`src/rtl/ms_clk_rst_pkg.sv`:
```
// Shared types for the reset sequencer: FSM state encoding and reset-cause codes.
package ms_clk_rst_pkg;

  typedef enum logic [1:0] {
    HOLD    = 2'd0,
    RELEASE = 2'd1,
    RUN     = 2'd2
  } state_e;

  typedef enum logic [1:0] {
    CAUSE_RST     = 2'b00,
    CAUSE_EXT     = 2'b01,
    CAUSE_SW      = 2'b10,
    CAUSE_CLKFAIL = 2'b11
  } cause_e;

  // Priority among coincident triggers: external > clock failure > software.
  function automatic cause_e f_cause(input logic i_ext, input logic i_fail);
    if (i_ext)       return CAUSE_EXT;
    else if (i_fail) return CAUSE_CLKFAIL;
    else             return CAUSE_SW;
  endfunction

endpackage

```
`src/rtl/ms_sync.sv`:
```
// Multi-flop synchronizer for an asynchronous single-bit input, with selectable reset level.
module ms_sync
  import ms_clk_rst_pkg::*;
#(
  parameter int unsigned STAGES  = 2,
  parameter logic        RST_VAL = 1'b0
) (
  input  logic clk,
  input  logic rst,
  input  logic i_d,
  output logic o_q
);

  logic [STAGES-1:0] r_sync;

  always_ff @(posedge clk) begin
    if (rst) r_sync <= {STAGES{RST_VAL}};
    else     r_sync <= STAGES'({r_sync, i_d});
  end

  assign o_q = r_sync[STAGES-1];

endmodule

```
`src/rtl/ms_rst_seq.sv`:
```
// Ordered multi-domain reset release with programmable per-domain delays,
// external-clock stall monitor with internal-oscillator fallback, and last-reset cause.
module ms_rst_seq
  import ms_clk_rst_pkg::*;
#(
  parameter int unsigned NUM_DOM     = 4,
  parameter int unsigned CNT_W       = 8,
  parameter int unsigned MIN_HOLD    = 16,
  parameter int unsigned MON_TIMEOUT = 64,
  parameter int unsigned SYNC_STAGES = 2
) (
  input  logic                       clk,
  input  logic                       rst,
  input  logic                       xrst_n,
  input  logic                       sw_rst_req,
  input  logic                       mon_en,
  input  logic                       mon_clk_in,
  input  logic                       fail_clr,
  input  logic [NUM_DOM*CNT_W-1:0]   dly,
  output logic [NUM_DOM-1:0]         dom_rst_n,
  output logic                       all_rdy,
  output logic                       clk_fail,
  output logic                       fallback_sel,
  output logic [1:0]                 rst_cause
);

  localparam int unsigned IDX_W  = (NUM_DOM > 1) ? $clog2(NUM_DOM) : 1;
  localparam int unsigned HOLD_W = $clog2(MIN_HOLD + 1);
  localparam int unsigned MON_W  = $clog2(MON_TIMEOUT + 1);

  logic w_xrst_sync;
  logic w_mon_sync;

  ms_sync #(.STAGES(SYNC_STAGES), .RST_VAL(1'b1)) u_sync_xrst (
    .clk (clk),
    .rst (rst),
    .i_d (xrst_n),
    .o_q (w_xrst_sync)
  );

  ms_sync #(.STAGES(SYNC_STAGES), .RST_VAL(1'b0)) u_sync_mon (
    .clk (clk),
    .rst (rst),
    .i_d (mon_clk_in),
    .o_q (w_mon_sync)
  );

  // External clock activity monitor
  logic             r_mon_prev;
  logic [MON_W-1:0] r_mon_cnt;
  logic             r_clk_fail;
  logic             w_mon_edge;
  logic             w_fail_set;
  logic             w_fail_rise;

  assign w_mon_edge  = w_mon_sync ^ r_mon_prev;
  assign w_fail_set  = mon_en && (r_mon_cnt == MON_W'(MON_TIMEOUT - 1));
  // Flag rises on the same edge the sequencer drops all domains.
  assign w_fail_rise = w_fail_set && !r_clk_fail;

  always_ff @(posedge clk) begin
    if (rst) begin
      r_mon_prev <= 1'b0;
      r_mon_cnt  <= '0;
      r_clk_fail <= 1'b0;
    end else begin
      r_mon_prev <= w_mon_sync;
      if (!mon_en || w_mon_edge)
        r_mon_cnt <= '0;
      else if (r_mon_cnt != MON_W'(MON_TIMEOUT))
        r_mon_cnt <= r_mon_cnt + MON_W'(1);
      if (w_fail_set)    r_clk_fail <= 1'b1;
      else if (fail_clr) r_clk_fail <= 1'b0;
    end
  end

  // Sequencer state
  state_e             r_state;
  logic [HOLD_W-1:0]  r_hold_cnt;
  logic [IDX_W-1:0]   r_idx;
  logic [CNT_W-1:0]   r_dly_cnt;
  logic [NUM_DOM-1:0] r_dom_rst_n;
  logic               r_all_rdy;
  cause_e             r_cause;

  state_e             w_state_nxt;
  logic [HOLD_W-1:0]  w_hold_nxt;
  logic [IDX_W-1:0]   w_idx_nxt;
  logic [CNT_W-1:0]   w_dly_cnt_nxt;
  logic [NUM_DOM-1:0] w_dom_nxt;
  logic               w_rdy_nxt;
  cause_e             w_cause_nxt;

  logic               w_trig;
  logic [IDX_W-1:0]   w_idx_inc;
  logic [CNT_W-1:0]   w_dly_reload;

  assign w_trig    = !w_xrst_sync || sw_rst_req || w_fail_rise;
  assign w_idx_inc = r_idx + IDX_W'(1);

  // Delay for the next domain, sampled only at the moment of reload.
  always_comb begin
    w_dly_reload = '0;
    for (int unsigned i = 0; i < NUM_DOM; i++) begin
      if (IDX_W'(i) == w_idx_inc) w_dly_reload = dly[i*CNT_W +: CNT_W];
    end
  end

  always_ff @(posedge clk) begin
    if (rst) begin
      r_state     <= HOLD;
      r_hold_cnt  <= '0;
      r_idx       <= '0;
      r_dly_cnt   <= '0;
      r_dom_rst_n <= '0;
      r_all_rdy   <= 1'b0;
      r_cause     <= CAUSE_RST;
    end else begin
      r_state     <= w_state_nxt;
      r_hold_cnt  <= w_hold_nxt;
      r_idx       <= w_idx_nxt;
      r_dly_cnt   <= w_dly_cnt_nxt;
      r_dom_rst_n <= w_dom_nxt;
      r_all_rdy   <= w_rdy_nxt;
      r_cause     <= w_cause_nxt;
    end
  end

  always_comb begin
    w_state_nxt   = r_state;
    w_hold_nxt    = r_hold_cnt;
    w_idx_nxt     = r_idx;
    w_dly_cnt_nxt = r_dly_cnt;
    w_dom_nxt     = r_dom_rst_n;
    w_rdy_nxt     = r_all_rdy;
    w_cause_nxt   = r_cause;

    if (w_trig) begin
      w_state_nxt = HOLD;
      w_hold_nxt  = '0;
      w_dom_nxt   = '0;
      w_rdy_nxt   = 1'b0;
      w_cause_nxt = f_cause(!w_xrst_sync, w_fail_rise);
    end else begin
      unique case (r_state)
        HOLD: begin
          if (r_hold_cnt == HOLD_W'(MIN_HOLD - 1)) begin
            w_state_nxt   = RELEASE;
            w_idx_nxt     = '0;
            w_dly_cnt_nxt = dly[CNT_W-1:0];
          end else begin
            w_hold_nxt = r_hold_cnt + HOLD_W'(1);
          end
        end
        RELEASE: begin
          if (r_dly_cnt == '0) begin
            for (int unsigned i = 0; i < NUM_DOM; i++) begin
              if (IDX_W'(i) == r_idx) w_dom_nxt[i] = 1'b1;
            end
            if (r_idx == IDX_W'(NUM_DOM - 1)) begin
              w_state_nxt = RUN;
              w_rdy_nxt   = 1'b1;
            end else begin
              w_idx_nxt     = w_idx_inc;
              w_dly_cnt_nxt = w_dly_reload;
            end
          end else begin
            w_dly_cnt_nxt = r_dly_cnt - CNT_W'(1);
          end
        end
        RUN: begin
          w_rdy_nxt = 1'b1;
        end
        default: begin
          w_state_nxt = HOLD;
          w_hold_nxt  = '0;
          w_dom_nxt   = '0;
          w_rdy_nxt   = 1'b0;
        end
      endcase
    end
  end

  assign dom_rst_n    = r_dom_rst_n;
  assign all_rdy      = r_all_rdy;
  assign clk_fail     = r_clk_fail;
  assign fallback_sel = r_clk_fail;
  assign rst_cause    = r_cause;

endmodule

```
`config.mk`:
```
export PLATFORM = ihp-sg13g2
export DESIGN_NAME = ms_rst_seq
export DESIGN_NICKNAME = d
export VERILOG_FILES = /design/src/rtl/ms_clk_rst_pkg.sv /design/src/rtl/ms_sync.sv /design/src/rtl/ms_rst_seq.sv
export SDC_FILE = /design/constraint.sdc
export NUM_CORES = 1
export LEC_CHECK = 0
export BUFFER_PORTS_ARGS = -buffer_cell sg13g2_buf_2
export CAP_MARGIN = 40
export CORE_MARGIN = 24
export CORE_UTILIZATION = 60
export CTS_CLUSTER_DIAMETER = 100
export DETAILED_ROUTE_END_ITERATION = 8
export HOLD_SLACK_MARGIN = 0.08
export PLACE_DENSITY = 0.95
export REMOVE_ABC_BUFFERS = 1
export SYNTH_ARGS = -nofsm -noshare
export SYNTH_HDL_FRONTEND = slang
export SYNTH_HIERARCHICAL = 1
export SYNTH_SLANG_ARGS = --single-unit
```
`constraint.sdc`:
```
create_clock -name clk -period 3 [get_ports clk]
set_clock_uncertainty 0.15 [all_clocks]
set_input_delay 0.6 -clock clk [delete_from_list [all_inputs] [get_ports clk]]
set_output_delay 0.6 -clock clk [all_outputs]
set_load 0.02 [all_outputs]
```
Yosys cells after proc, flatten, opt, wreduce, memory -nomap -nowiden --
Cells that the tools add are included.
Operators by class: reduce and logical (&&, ||, !) cells 27, bitwise operators 6, add/sub/neg operators 4, equal/unequal tests 22, mux-type cells 31
Operators with widths (number):
- 8-bit 2-to-1 mux | 7
- 2-bit inequality test (second input constant) | 9
- 8-bit one-hot mux with 2 select lines | 1
- 3-bit AND reduction | 5
- 2-bit 2-to-1 mux | 7
- 5-bit one-hot mux with 2 select lines | 1
- 1-bit 2-to-1 mux | 9
- 2-bit == test (first input constant) | 4
- 8-bit zero test | 1
- 4-bit one-hot mux with 2 select lines | 1
- 4-bit AND reduction | 2
- 2-bit OR reduction | 4
- 8-bit by 1-bit subtractor with 8-bit output (second input constant) | 1
- 7-bit by 1-bit adder with 7-bit output (second input constant) | 1
- 7-bit by 6-bit == test with 1-bit output (second input constant) | 1
- 7-bit inequality test (second input constant) | 1
- 2-bit zero test | 3
- 2-bit one-hot mux with 3 select lines | 1
- 5-bit by 1-bit adder with 5-bit output (second input constant) | 1
- 5-bit by 4-bit == test with 1-bit output (second input constant) | 1
- 5-bit 2-to-1 mux | 1
- 1-bit NOT | 5
- 5-bit AND reduction | 1
- 1-bit by 2-bit == test with 1-bit output (first input constant) | 2
- other kinds (13) | 20
Word-level totals: register bits 37, word-level logic and storage cells 105, input port bits 39

Logic depth before layout (Yosys ltp) --
Gate-level depths: netlist (run 1).
depth in word-level cells 9, gate-level depth with buffers 8, gate-level depth less buffers 6

Hierarchy --
The synthesis (run 1) kept the hierarchy.
Modules (own cells, without submodules):
- ms_rst_seq | times used 1, sequential area each 1616.6 um^2, cells an instance 235, area each 3695.7 um^2
- ms_sync | times used 2, sequential area each 98.0 um^2, cells an instance 5, area each 123.4 um^2

Worst setup path before layout (run 1) --
Ideal clock, no wire load.
path kind in2reg, start in mon_en, end reg r_all_rdy (netlist: all_rdy), arrival time 1.332 ns, data required time 2.730 ns, stages on the path 7, slack 1.398 ns, path through nand3b_1 > nor4_2 > or3_2 > buf_4 > nand2b_2 > a21o_1 > nor2_1
On the way: word-level cells in the longest chain between the ends 4
Ends and longest elaborated chain:
- start, declared | RTL line ms_rst_seq.sv:16 | input logic mon_en,
- 1-bit logical AND | RTL line ms_rst_seq.sv:57 | assign w_fail_set = mon_en && (r_mon_cnt == MON_W'(MON_TIMEOUT - 1));
- 1-bit logical AND | RTL line ms_rst_seq.sv:59 | assign w_fail_rise = w_fail_set && !r_clk_fail;
- 1-bit logical OR | RTL line ms_rst_seq.sv:98 | assign w_trig = !w_xrst_sync || sw_rst_req || w_fail_rise;
- 2-bit OR reduction (no source line)
- end signal, assigned | RTL line ms_rst_seq.sv:124 | r_all_rdy <= w_rdy_nxt;
- end, declared | RTL line ms_rst_seq.sv:83 | logic r_all_rdy;
Every way passes these cells. A chain may end at the register's enable or synchronous reset.

Worst setup path after layout (run 1) --
start reg r_dly_cnt[6], end reg r_dly_cnt[3]
On the way: word-level cells in the longest chain between the ends 3
Ends and longest elaborated chain:
- start, declared | RTL line ms_rst_seq.sv:81 | logic [CNT_W-1:0] r_dly_cnt;
- start signal, assigned | RTL line ms_rst_seq.sv:122 | r_dly_cnt <= w_dly_cnt_nxt;
- 8-bit zero test (*) | RTL line ms_rst_seq.sv:156 | if (r_dly_cnt == '0) begin
- 3-bit inequality test (no source line) or 8-bit 2-to-1 mux (tied branches)
- 4-bit AND reduction (no source line) or 8-bit one-hot mux with 2 select lines (tied branches)
Mark *: on every way between the ends. The rest lies on a longest branch, timed or not.

==> impl_metrics.toml, run 1 <==
[status]
status = "finished, final reports clean"

[sta]
tightest_slew_ns = 0.267
hold_violations = 0
rsz0062_at_grt = "no"
drv_fanout = 0
finalSetupViolCount = 0
setup_tns_ns = 0
max_freq_mhz = 547
min_period_ns = 1.83
drv_slew = 0
fin_ws_ns = 1.17
finalCritPeriodShare_pct = 60.9
slew_headroom_pct = 89.4

[yosys]
synthDistinctLibCells = 36
yosysSeqAreaShare_pct = 46.0
synth_cells = 245
avgSynthCellArea_um2 = 16.1
synth_seq_cells = 37
ys_warn_count = 5
syn-cell-area_um2 = 3940

[place]
gp_congestion = 0.580
dp_slack_ns = 1.20
port_buffers = 47
hpwl_um = 6060

[critical_path]
critPathBufInv = 2
critPathMaxFanout = 8
slowest_stage = "nor4_1"
end_kind = "flip-flop"
crit_family = "compound AO/OA/AOI/OAI gates"
required_ns = 2.95
arrival_ns = 1.78
crit_chain = "nor4_1, nand2_2, o21ai_1, buf_1, a21oi_2, buf_1, o21ai_1, a21oi_1"
critPathMaxStageDelay_ns = 0.27
crit_type = "flip-flop to flip-flop"
critPathLaunchType = "flip-flop"
cp_num_cells = 8
r2r_cells = 8

[power]
ir_drop_mv = 1.43
p_per_area_nw_per_um2 = 202
power_leakage_nw = 114

[floorplanning]
start_util_pct = 64.7
die-area_um2 = 16700
core-area_um2 = 6100
die_width_um = 129
tapCellCount = 0
ios = 48
die_h_um = 129
rows = 20

[global_routing]
grt_max_degree = 9
grt_pass1_wl_um = 11800
antenna_found_initial = 0
first_global_vias = 1868
grt_usage_pct = 6.50
grt.overflow.total = 0

[worst_hold_path]
hp-class = "flip-flop to flip-flop"
min_path_cells = 1

[layout]
nets = 376
antennaDiodeCount = 0
syn2layout_area_growth_pct = 19.1
fillers = 262
drive_above_1_share_pct = 18.6

[clock_network]
cts_root_buf = "buf_4"
cts_buffers = 9
path_clk_slew_ns = 0.04
postCtsSetupBuffers = 0
cts_sinks = 37
htreeDepth = 3
hold_buffers = 0
cts_resized = 0
clkLatencyLatePin_ns = 0.22
clockBufferDepth = 2
cts_tree = "built"

[run]
drv_cap = 0

[route]
drt_iter0_markers = 155
vias = 1887
avgViaCountPerCell = 5.58
avgRoutedWirePerCell_um = 22.2
drt_pass1_iterations = 4
postRouteAntennaNets = 0
drc = 0
wirelength_um = 7520
-- worst register-to-register path, stage delays in order (launching register included) --
cell      delay (ns)
dfrbpq_1        0.23
nor4_1          0.27
nand2_2         0.15
o21ai_1         0.25
buf_1           0.19
a21oi_2         0.12
buf_1           0.16
o21ai_1         0.13
a21oi_1         0.05
-- layout make-up --
cell class | count | area (um^2) | area share (%)
clock buffers | 9 | 131 | 2.78
clock inverters | 3 | 16.3 | 0.348
inverters | 14 | 78.0 | 1.66
multi-input cells | 181 | 1890 | 40.3
flip-flops and latches | 37 | 1810 | 38.6
tie cells | 37 | 269 | 5.72
repair buffers | 57 | 499 | 10.6
-- cells in the mapped netlist, drive strengths merged --
cell type / number / area share [%]
or2: 4 / 0.92
mux4: 3 / 2.9
nor3: 10 / 2.3
or3: 2 / 0.69
dfrbpq: 37 / 46
nor2b: 8 / 1.8
o21ai: 24 / 5.5
or4: 3 / 1.1
and2: 4 / 0.92
a221oi: 2 / 0.74
a21oi: 22 / 5.2
a21o: 2 / 0.64
buf: 10 / 3.5
nor2: 30 / 5.5
inv: 14 / 2.0
nand2b: 9 / 2.2
nor4: 7 / 2.5
xor2: 5 / 1.8
tiehi: 3 / 0.55
nand2: 17 / 3.2
nand3: 5 / 1.2
a22oi: 7 / 1.9
xnor2: 4 / 1.5
nand4: 1 / 0.28
and3: 1 / 0.32
mux2: 9 / 4.1
nand3b: 2 / 0.64
-- sequential cells by signal, summed over array words and instances, names as in the netlist --
| register | count |
|---|---|
| u_sync_mon/r_sync | 2 |
| clk_fail | 1 |
| r_state | 2 |
| r_mon_cnt | 7 |
| u_sync_xrst/r_sync | 2 |
| r_dly_cnt | 8 |
| dom_rst_n | 4 |
| rst_cause | 2 |
| r_hold_cnt | 5 |
| all_rdy | 1 |
| r_idx | 2 |
| r_mon_prev | 1 |
-- per-layer routing --
metal / global-route usage (%) / wire, um / vias up
Metal2: 16.9 / 4080 / 811
Metal1: - / - / 1027
Metal5: 0 / 0 / -
Metal3: 9.82 / 3180 / 49
Metal4: 0.114 / 259 / 0
-- stage by stage --
stage | util [%] | std cells | hold WS [ns] | area [um^2] | power, mW
6_report | 77.1 | 338 | 0.115 | 4700 | 0.950
3_3_place_gp | 74.6 | 326 | 0.0999 | 4550 | 0.729
3_5_place_dp | 74.6 | 326 | 0.106 | 4550 | 0.731
5_1_grt | 77.1 | 338 | 0.121 | 4700 | 0.978
2_1_floorplan | - | 269 | 0.0932 | 4050 | 0.706
4_1_cts | 77.1 | 338 | 0.117 | 4700 | 0.952
-- power breakdown --
group | switching [mW] | internal [mW] | total [mW]
sequential | 0.00270 | 0.671 | 0.673
clock | 0.113 | 0.113 | 0.226
combinational | 0.0247 | 0.0261 | 0.0509
total | 0.140 | 0.810 | 0.950
-- logic make-up after synthesis --
| kind of cell | share of synthesized area, % |
|---|---|
| compound gates | 14.0 |
| xor+xnor | 3.31 |
| buf+inv | 5.48 |
| flops | 46.0 |
| mux | 7.04 |
| other cells | 0.552 |
| simple gates | 23.6 |
-- worst paths after layout --
check                       start                   end  slack [ns]
max reg2reg          r_dly_cnt[6]          r_dly_cnt[3]        1.17
min reg2reg  u_sync_mon/r_sync[0]  u_sync_mon/r_sync[1]        0.11
min          u_sync_mon/r_sync[0]  u_sync_mon/r_sync[1]        0.11
max                  r_dly_cnt[6]          r_dly_cnt[3]        1.17
-- layout by cell type, fill, tap and decap left out, drive strengths merged, types with 10 or more instances in the layout --
cell,n
tiehi,37
nor2,30
dfrbpq,37
nand2,17
a21oi,22
buf,66
inv,17
nor3,10
o21ai,24
(Power assumes the default switching activity.)
==> inputs of run 2 (changes only) <==
Settings changed: ABC_AREA set to 1, CORE_UTILIZATION 60 to 50, PLACE_DENSITY 0.95 to 0.87.
Clock period 3 ns to 1.5 ns, I/O delays scaled along.
==> run 2 against run 1 <==
  * Critical path depth is 4 higher
  * Sequential cell count unchanged
  * Synthesized area up 2.4%
  * Highest routed layer is now Metal5
  * Fmax increased by 26%
  * Critical endpoint unchanged
  * Global-route usage fell by 0.13 points
  * Clock power grew 100%
  * Non-clock buffer count rose by 30
  * First-iteration DRC count down 16%
  * Utilization decreased by 10 points
==> impl_metrics.toml, run 2 <==
[status]
status = "finished, final reports clean"

[critical_path]
critPathMaxFanout = 8
critPathLaunchType = "flip-flop"
r2r_cells = 12
end_kind = "flip-flop"
arrival_ns = 1.40
crit_type = "flip-flop to flip-flop"
required_ns = 1.45

[place]
dp_slack_ns = -0.0609
port_buffers = 47
hpwl_um = 6890
gp_congestion = 0.560
dpl.cell_count = 396

[layout]
antennaDiodeCount = 0
regArea_um2 = 1820
nets = 468
largest_reg_flops = 8
syn2layout_area_growth_pct = 29.2
fin_cells = 430
fillers = 397
post-route-util_pct = 66.8
top_register = "r_dly_cnt"
multi_input_area_um2 = 1950
final_common_cell = "buf_2"
reg_top3 = "r_dly_cnt x8, r_mon_cnt x7, r_hold_cnt x5"
drive_above_1_share_pct = 27.0
final_cell_mix = "buf_2 (53), inv_1 (39), nand2_1 (37), nor2_1 (37), tiehi (37)"

[route]
postRouteAntennaNets = 0
drt_iter0_markers = 130
wirelength_um = 8920
avgViaCountPerCell = 5.25
vias = 2256
drt_pass1_iterations = 5
drc = 0
avgRoutedWirePerCell_um = 20.8

[sta]
rsz0062_at_grt = "yes"
min_period_ns = 1.45
finalCritPeriodShare_pct = 96.4
fin_ws_ns = 0.0545
hold_violations = 0
drv_slew = 0
finalSetupViolCount = 0
slew_headroom_pct = 90.4
max_freq_mhz = 692
setup_tns_ns = 0
drv_fanout = 0
tightest_slew_ns = 0.240

[floorplanning]
tapCellCount = 0
core-area_um2 = 7800
ios = 48
die_h_um = 138
rows = 23
die_width_um = 138
start_util_pct = 51.7
die-area_um2 = 19000

[worst_hold_path]
min_path_cells = 2
hp-class = "flip-flop to flip-flop"

[global_routing]
grt_usage_pct = 6.37
first_global_vias = 2175
grt_max_degree = 9
grt.overflow.total = 0
antenna_found_initial = 0
grt_pass1_wl_um = 13700

[clock_network]
cts_tree = "built"
clockBufferDepth = 2
cts_root_buf = "buf_4"
cts_buffers = 9
htreeDepth = 3
cts_sinks = 37
clkLatencyLatePin_ns = 0.22
path_clk_slew_ns = 0.04

[yosys]
synth_compound_area_share_pct = 10.3
syn-cell-area_um2 = 4040
muxShareOfSynthArea_pct = 0
synth_ff_type = "dfrbpq_1"
synth.top_cell.area_share_pct = 44.9
yosys.area_share.simple_pct = 36.5
synthDistinctLibCells = 28
yosysSeqAreaShare_pct = 44.9
synth.top_cells.by_count = "nand2_1 (41), nor2_1 (40), dfrbpq_1 (37), inv_1 (37), a21oi_1 (30)"
ys_top_cells_by_area = "dfrbpq_1 (45%), nand2_1 (7.4%), nor2_1 (7.2%)"
synth_xor_area_share_pct = 0.360
synth_seq_cells = 37
synth_comb_area_leader = "simple AND/OR/NAND/NOR gates"
avgSynthCellArea_um2 = 13.4
ys_warn_count = 5
synth.largest_area_cell = "dfrbpq_1"
synth_cells = 301
synth.most_common_cell = "nand2_1"

[power]
ir_drop_mv = 6.63
power_leakage_nw = 190
p_per_area_nw_per_um2 = 368

[run]
drv_cap = 0
## run 2: cell count changes after synthesis, moves of 7 or more
cell and delta:
a21oi_1 +9, inv_1 +24, nand3_1 +7, nor2_2 +11, nor2_1 +10, nand2_1 +25, mux2_1 -9, nand2_2 +14
o21ai_1 -17, nor2b_1 +9
## run 2: layout make-up
class,instances,area share (%)
Clock buffer,9,2.51
Clock inverter,3,0.313
Inverter,43,4.87
Multi-Input combinational cell,214,37.3
Sequential cell,37,34.9
Tie cell,37,5.15
Timing Repair Buffer,87,14.9
## run 2: metrics by stage
| stage | area, um^2 | power (mW) | hold WS (ns) |
|---|---|---|---|
| 2_1_floorplan | 4230 | 1.42 | 0.0898 |
| 3_3_place_gp | 4820 | 1.46 | 0.0921 |
| 3_5_place_dp | 4820 | 1.47 | 0.0963 |
| 4_1_cts | 5100 | 1.93 | 0.114 |
| 5_1_grt | 5210 | 1.99 | 0.124 |
| 6_report | 5210 | 1.92 | 0.110 |
## run 2: worst paths after layout
kind | from | endpoint | slack [ns]
worst min register to register | u_sync_mon/r_sync[0] | u_sync_mon/r_sync[1] | 0.11
worst min-delay path | u_sync_mon/r_sync[0] | u_sync_mon/r_sync[1] | 0.11
worst max register to register | r_mon_cnt[0] | r_dly_cnt[3] | 0.05
worst max-delay path | r_mon_cnt[0] | r_dly_cnt[3] | 0.05
## run 2: logic make-up after synthesis
logic type,Yosys count
compound gates,44
xor+xnor,1
buf+inv,47
flops,37
other cells,3
simple gates,169
## run 2: repair_timing
item | CTS | global route
setup buffers | 11 | 9
hold endpoints to repair | 3 | 0
hold buffers | 3 | 0
resized for setup | 4 | 17
pin swaps | 2 | 4
endpoints found under the setup margin | 16 | 23
## run 2: layer usage
metal / up-vias / track usage (%) / wire [um]
Metal5: - / 0 / 15
Metal4: 2 / 0 / 468
Metal3: 71 / 8.97 / 3550
Metal2: 967 / 17.5 / 4890
Metal1: 1216 / - / -
## run 2: critical path, cell delays in order, from the launching register on
cell and delay, ns:
dfrbpq_2 0.20, nand2_2 0.07, nor3_2 0.11, nand3_1 0.12, buf_2 0.11, nor2_2 0.06, nand3_1 0.13, nand3_1 0.10
nor2b_2 0.06, buf_8 0.09, nand2_2 0.03, nand2_2 0.04, nor2_2 0.05
## run 2: power by group
group | internal, mW | switching [mW]
logic | 0.0562 | 0.0577
clock network | 0.226 | 0.230
registers | 1.34 | 0.00484
==> inputs of run 3 (changes only) <==
Settings changed: CTS_BUF_LIST set to sg13g2_buf_8 sg13g2_buf_16, GPL_TIMING_DRIVEN set to 0, PLACE_DENSITY 0.87 to 0.85.
==> run 3 against run 2 <==
  * Clock-buffer cell count unchanged
  * Non-clock buffer count decreased by 14
  * Register-to-register slack about the same
  * Global-route usage decreased by 0.30 points
  * Clock power increased by 55%
  * Die area unchanged
  * Critical path type unchanged
  * Fmax decreased by 0.73%
  * First-iteration DRC count decreased by 21%
  * Combinational power decreased by 6%
==> impl_metrics.toml, run 3 (synthesis gave the netlist of run 2 again) <==
[sta]
hold_violations = 0
drv_fanout = 0
drv_slew = 0
fin_ws_ns = 0.0439
finalCritPeriodShare_pct = 97.1
min_period_ns = 1.46
slew_headroom_pct = 86.5
finalSetupViolCount = 0
max_freq_mhz = 687
hold_ws_ns = 0.104
setup_tns_ns = 0
tightest_slew_ns = 0.338
rsz0062_at_grt = "yes"

[critical_path]
end_kind = "flip-flop"
critPathMaxStageDelay_ns = 0.21
arrival_ns = 1.36
slowest_stage = "dfrbpq_2"
required_ns = 1.40
critPathLaunchType = "flip-flop"
crit_type = "flip-flop to flip-flop"
crit_chain = "nor2_2, nand3_1, nor3_2, nand3_1, buf_2, nand2_2, nand2_2, nor2b_2, buf_2, nand2_2, nand2_2, nor2_2"
cp_common_cell = "nand2_2"
critPathMaxFanout = 4

[power]
ir_drop_mv = 5.66
p_per_area_nw_per_um2 = 419
power_leakage_nw = 197

[layout]
regArea_um2 = 1820
finish.instance_area_um2 = 5170
fillers = 393
nets = 454
syn2layout_area_growth_pct = 28.1
final_cell_mix = "buf_2 (54), inv_1 (39), nand2_1 (37), tiehi (37), nor2_1 (36)"
antennaDiodeCount = 0
multi_input_area_um2 = 1950
final_common_cell = "buf_2"
top_register = "r_dly_cnt"
largest_reg_flops = 8
reg_top3 = "r_dly_cnt x8, r_mon_cnt x7, r_hold_cnt x5"
post-route-util_pct = 66.3
drive_above_1_share_pct = 27.9

[place]
dp_slack_ns = -0.384
gp_congestion = 0.548
port_buffers = 47
hpwl_um = 6450
placed_area_um2 = 4690

[floorplanning]
tapCellCount = 0
core-area_um2 = 7800
die_h_um = 138
die-area_um2 = 19000
ios = 48
die_width_um = 138
rows = 23
start_util_pct = 51.7

[clock_network]
clkLatencyLatePin_ns = 0.17
cts_root_buf = "buf_8"
htreeDepth = 3
cts_tree = "built"
cts_sinks = 37
clockBufferDepth = 2
cts_buffers = 9
path_clk_slew_ns = 0.03
hold_buffers = 0

[route]
vias = 2208
postRouteAntennaNets = 0
drt_pass1_iterations = 4
wirelength_um = 8380
drc = 0
drt_iter0_markers = 103
avgRoutedWirePerCell_um = 20.1
avgViaCountPerCell = 5.31

[status]
status = "finished, final reports clean"

[global_routing]
grt.overflow.total = 0
grt_usage_pct = 6.07
grt_pass1_wl_um = 13100
grt_max_degree = 9
first_global_vias = 2109
antenna_found_initial = 0

[run]
drv_cap = 0

[worst_hold_path]
hp-class = "flip-flop to flip-flop"
[run 3: cell types whose count changed in the layout (fill, tap and decap cells not counted), sizes merged]
| cell | before | now |
|---|---|---|
| dlygate4sd3 | 3 | 0 |
| buf | 93 | 82 |
[run 3: per-stage QoR]
step | total power, mW | std cells
6_report | 2.17 | 416
5_1_grt | 2.23 | 416
4_1_cts | 2.18 | 406
3_5_place_dp | 1.46 | 383
3_3_place_gp | 1.46 | 378
2_1_floorplan | 1.42 | 331
[run 3: cell type report]
type	count	area share, %
Clock buffer	9	4.11
Multi-Input combinational cell	214	37.8
Timing Repair Buffer	73	12.6
Inverter	43	4.91
Sequential cell	37	35.1
Tie cell	37	5.19
Clock inverter	3	0.316
[run 3: critical path, delay by kind of cell (launching register included)]
| family | cells | cell delay, ns |
|---|---|---|
| buffers and inverters | 2 | 0.21 |
| and+or+nand+nor | 10 | 0.78 |
| DFF | 1 | 0.21 |
[run 3: metal layers]
metal / vias to the layer above / routed length [um] / global-route usage, % / part of all wire [%]
Metal3: 59 / 3720 / 9.58 / 44
Metal5: - / 0 / 0 / 0
Metal4: 0 / 318 / 0.0962 / 3.8
Metal1: 1180 / - / - / -
Metal2: 969 / 4340 / 15.3 / 52
[run 3: worst paths after layout]
check,startpoint,to,slack (ns),cells past startpoint
max,r_dly_cnt[1],r_dly_cnt[3],0.04,12
min,u_sync_mon/r_sync[0],u_sync_mon/r_sync[1],0.10,2
max reg2reg,r_dly_cnt[1],r_dly_cnt[3],0.04,12
min reg2reg,u_sync_mon/r_sync[0],u_sync_mon/r_sync[1],0.10,2
[run 3: what timing repair did]
action | in CTS | in global routing
endpoints found under the setup margin | 21 | 27
gates resized for setup | 12 | 15
setup buffers | 11 | 12
pin swaps | 3 | 7
gates cloned | 0 | 0
[run 3: power breakdown]
group | switching (mW) | total, mW | internal, mW
combinational | 0.0547 | 0.107 | 0.0523
clock | 0.264 | 0.709 | 0.446
sequential | 0.00481 | 1.35 | 1.35
total | 0.323 | 2.17 | 1.84
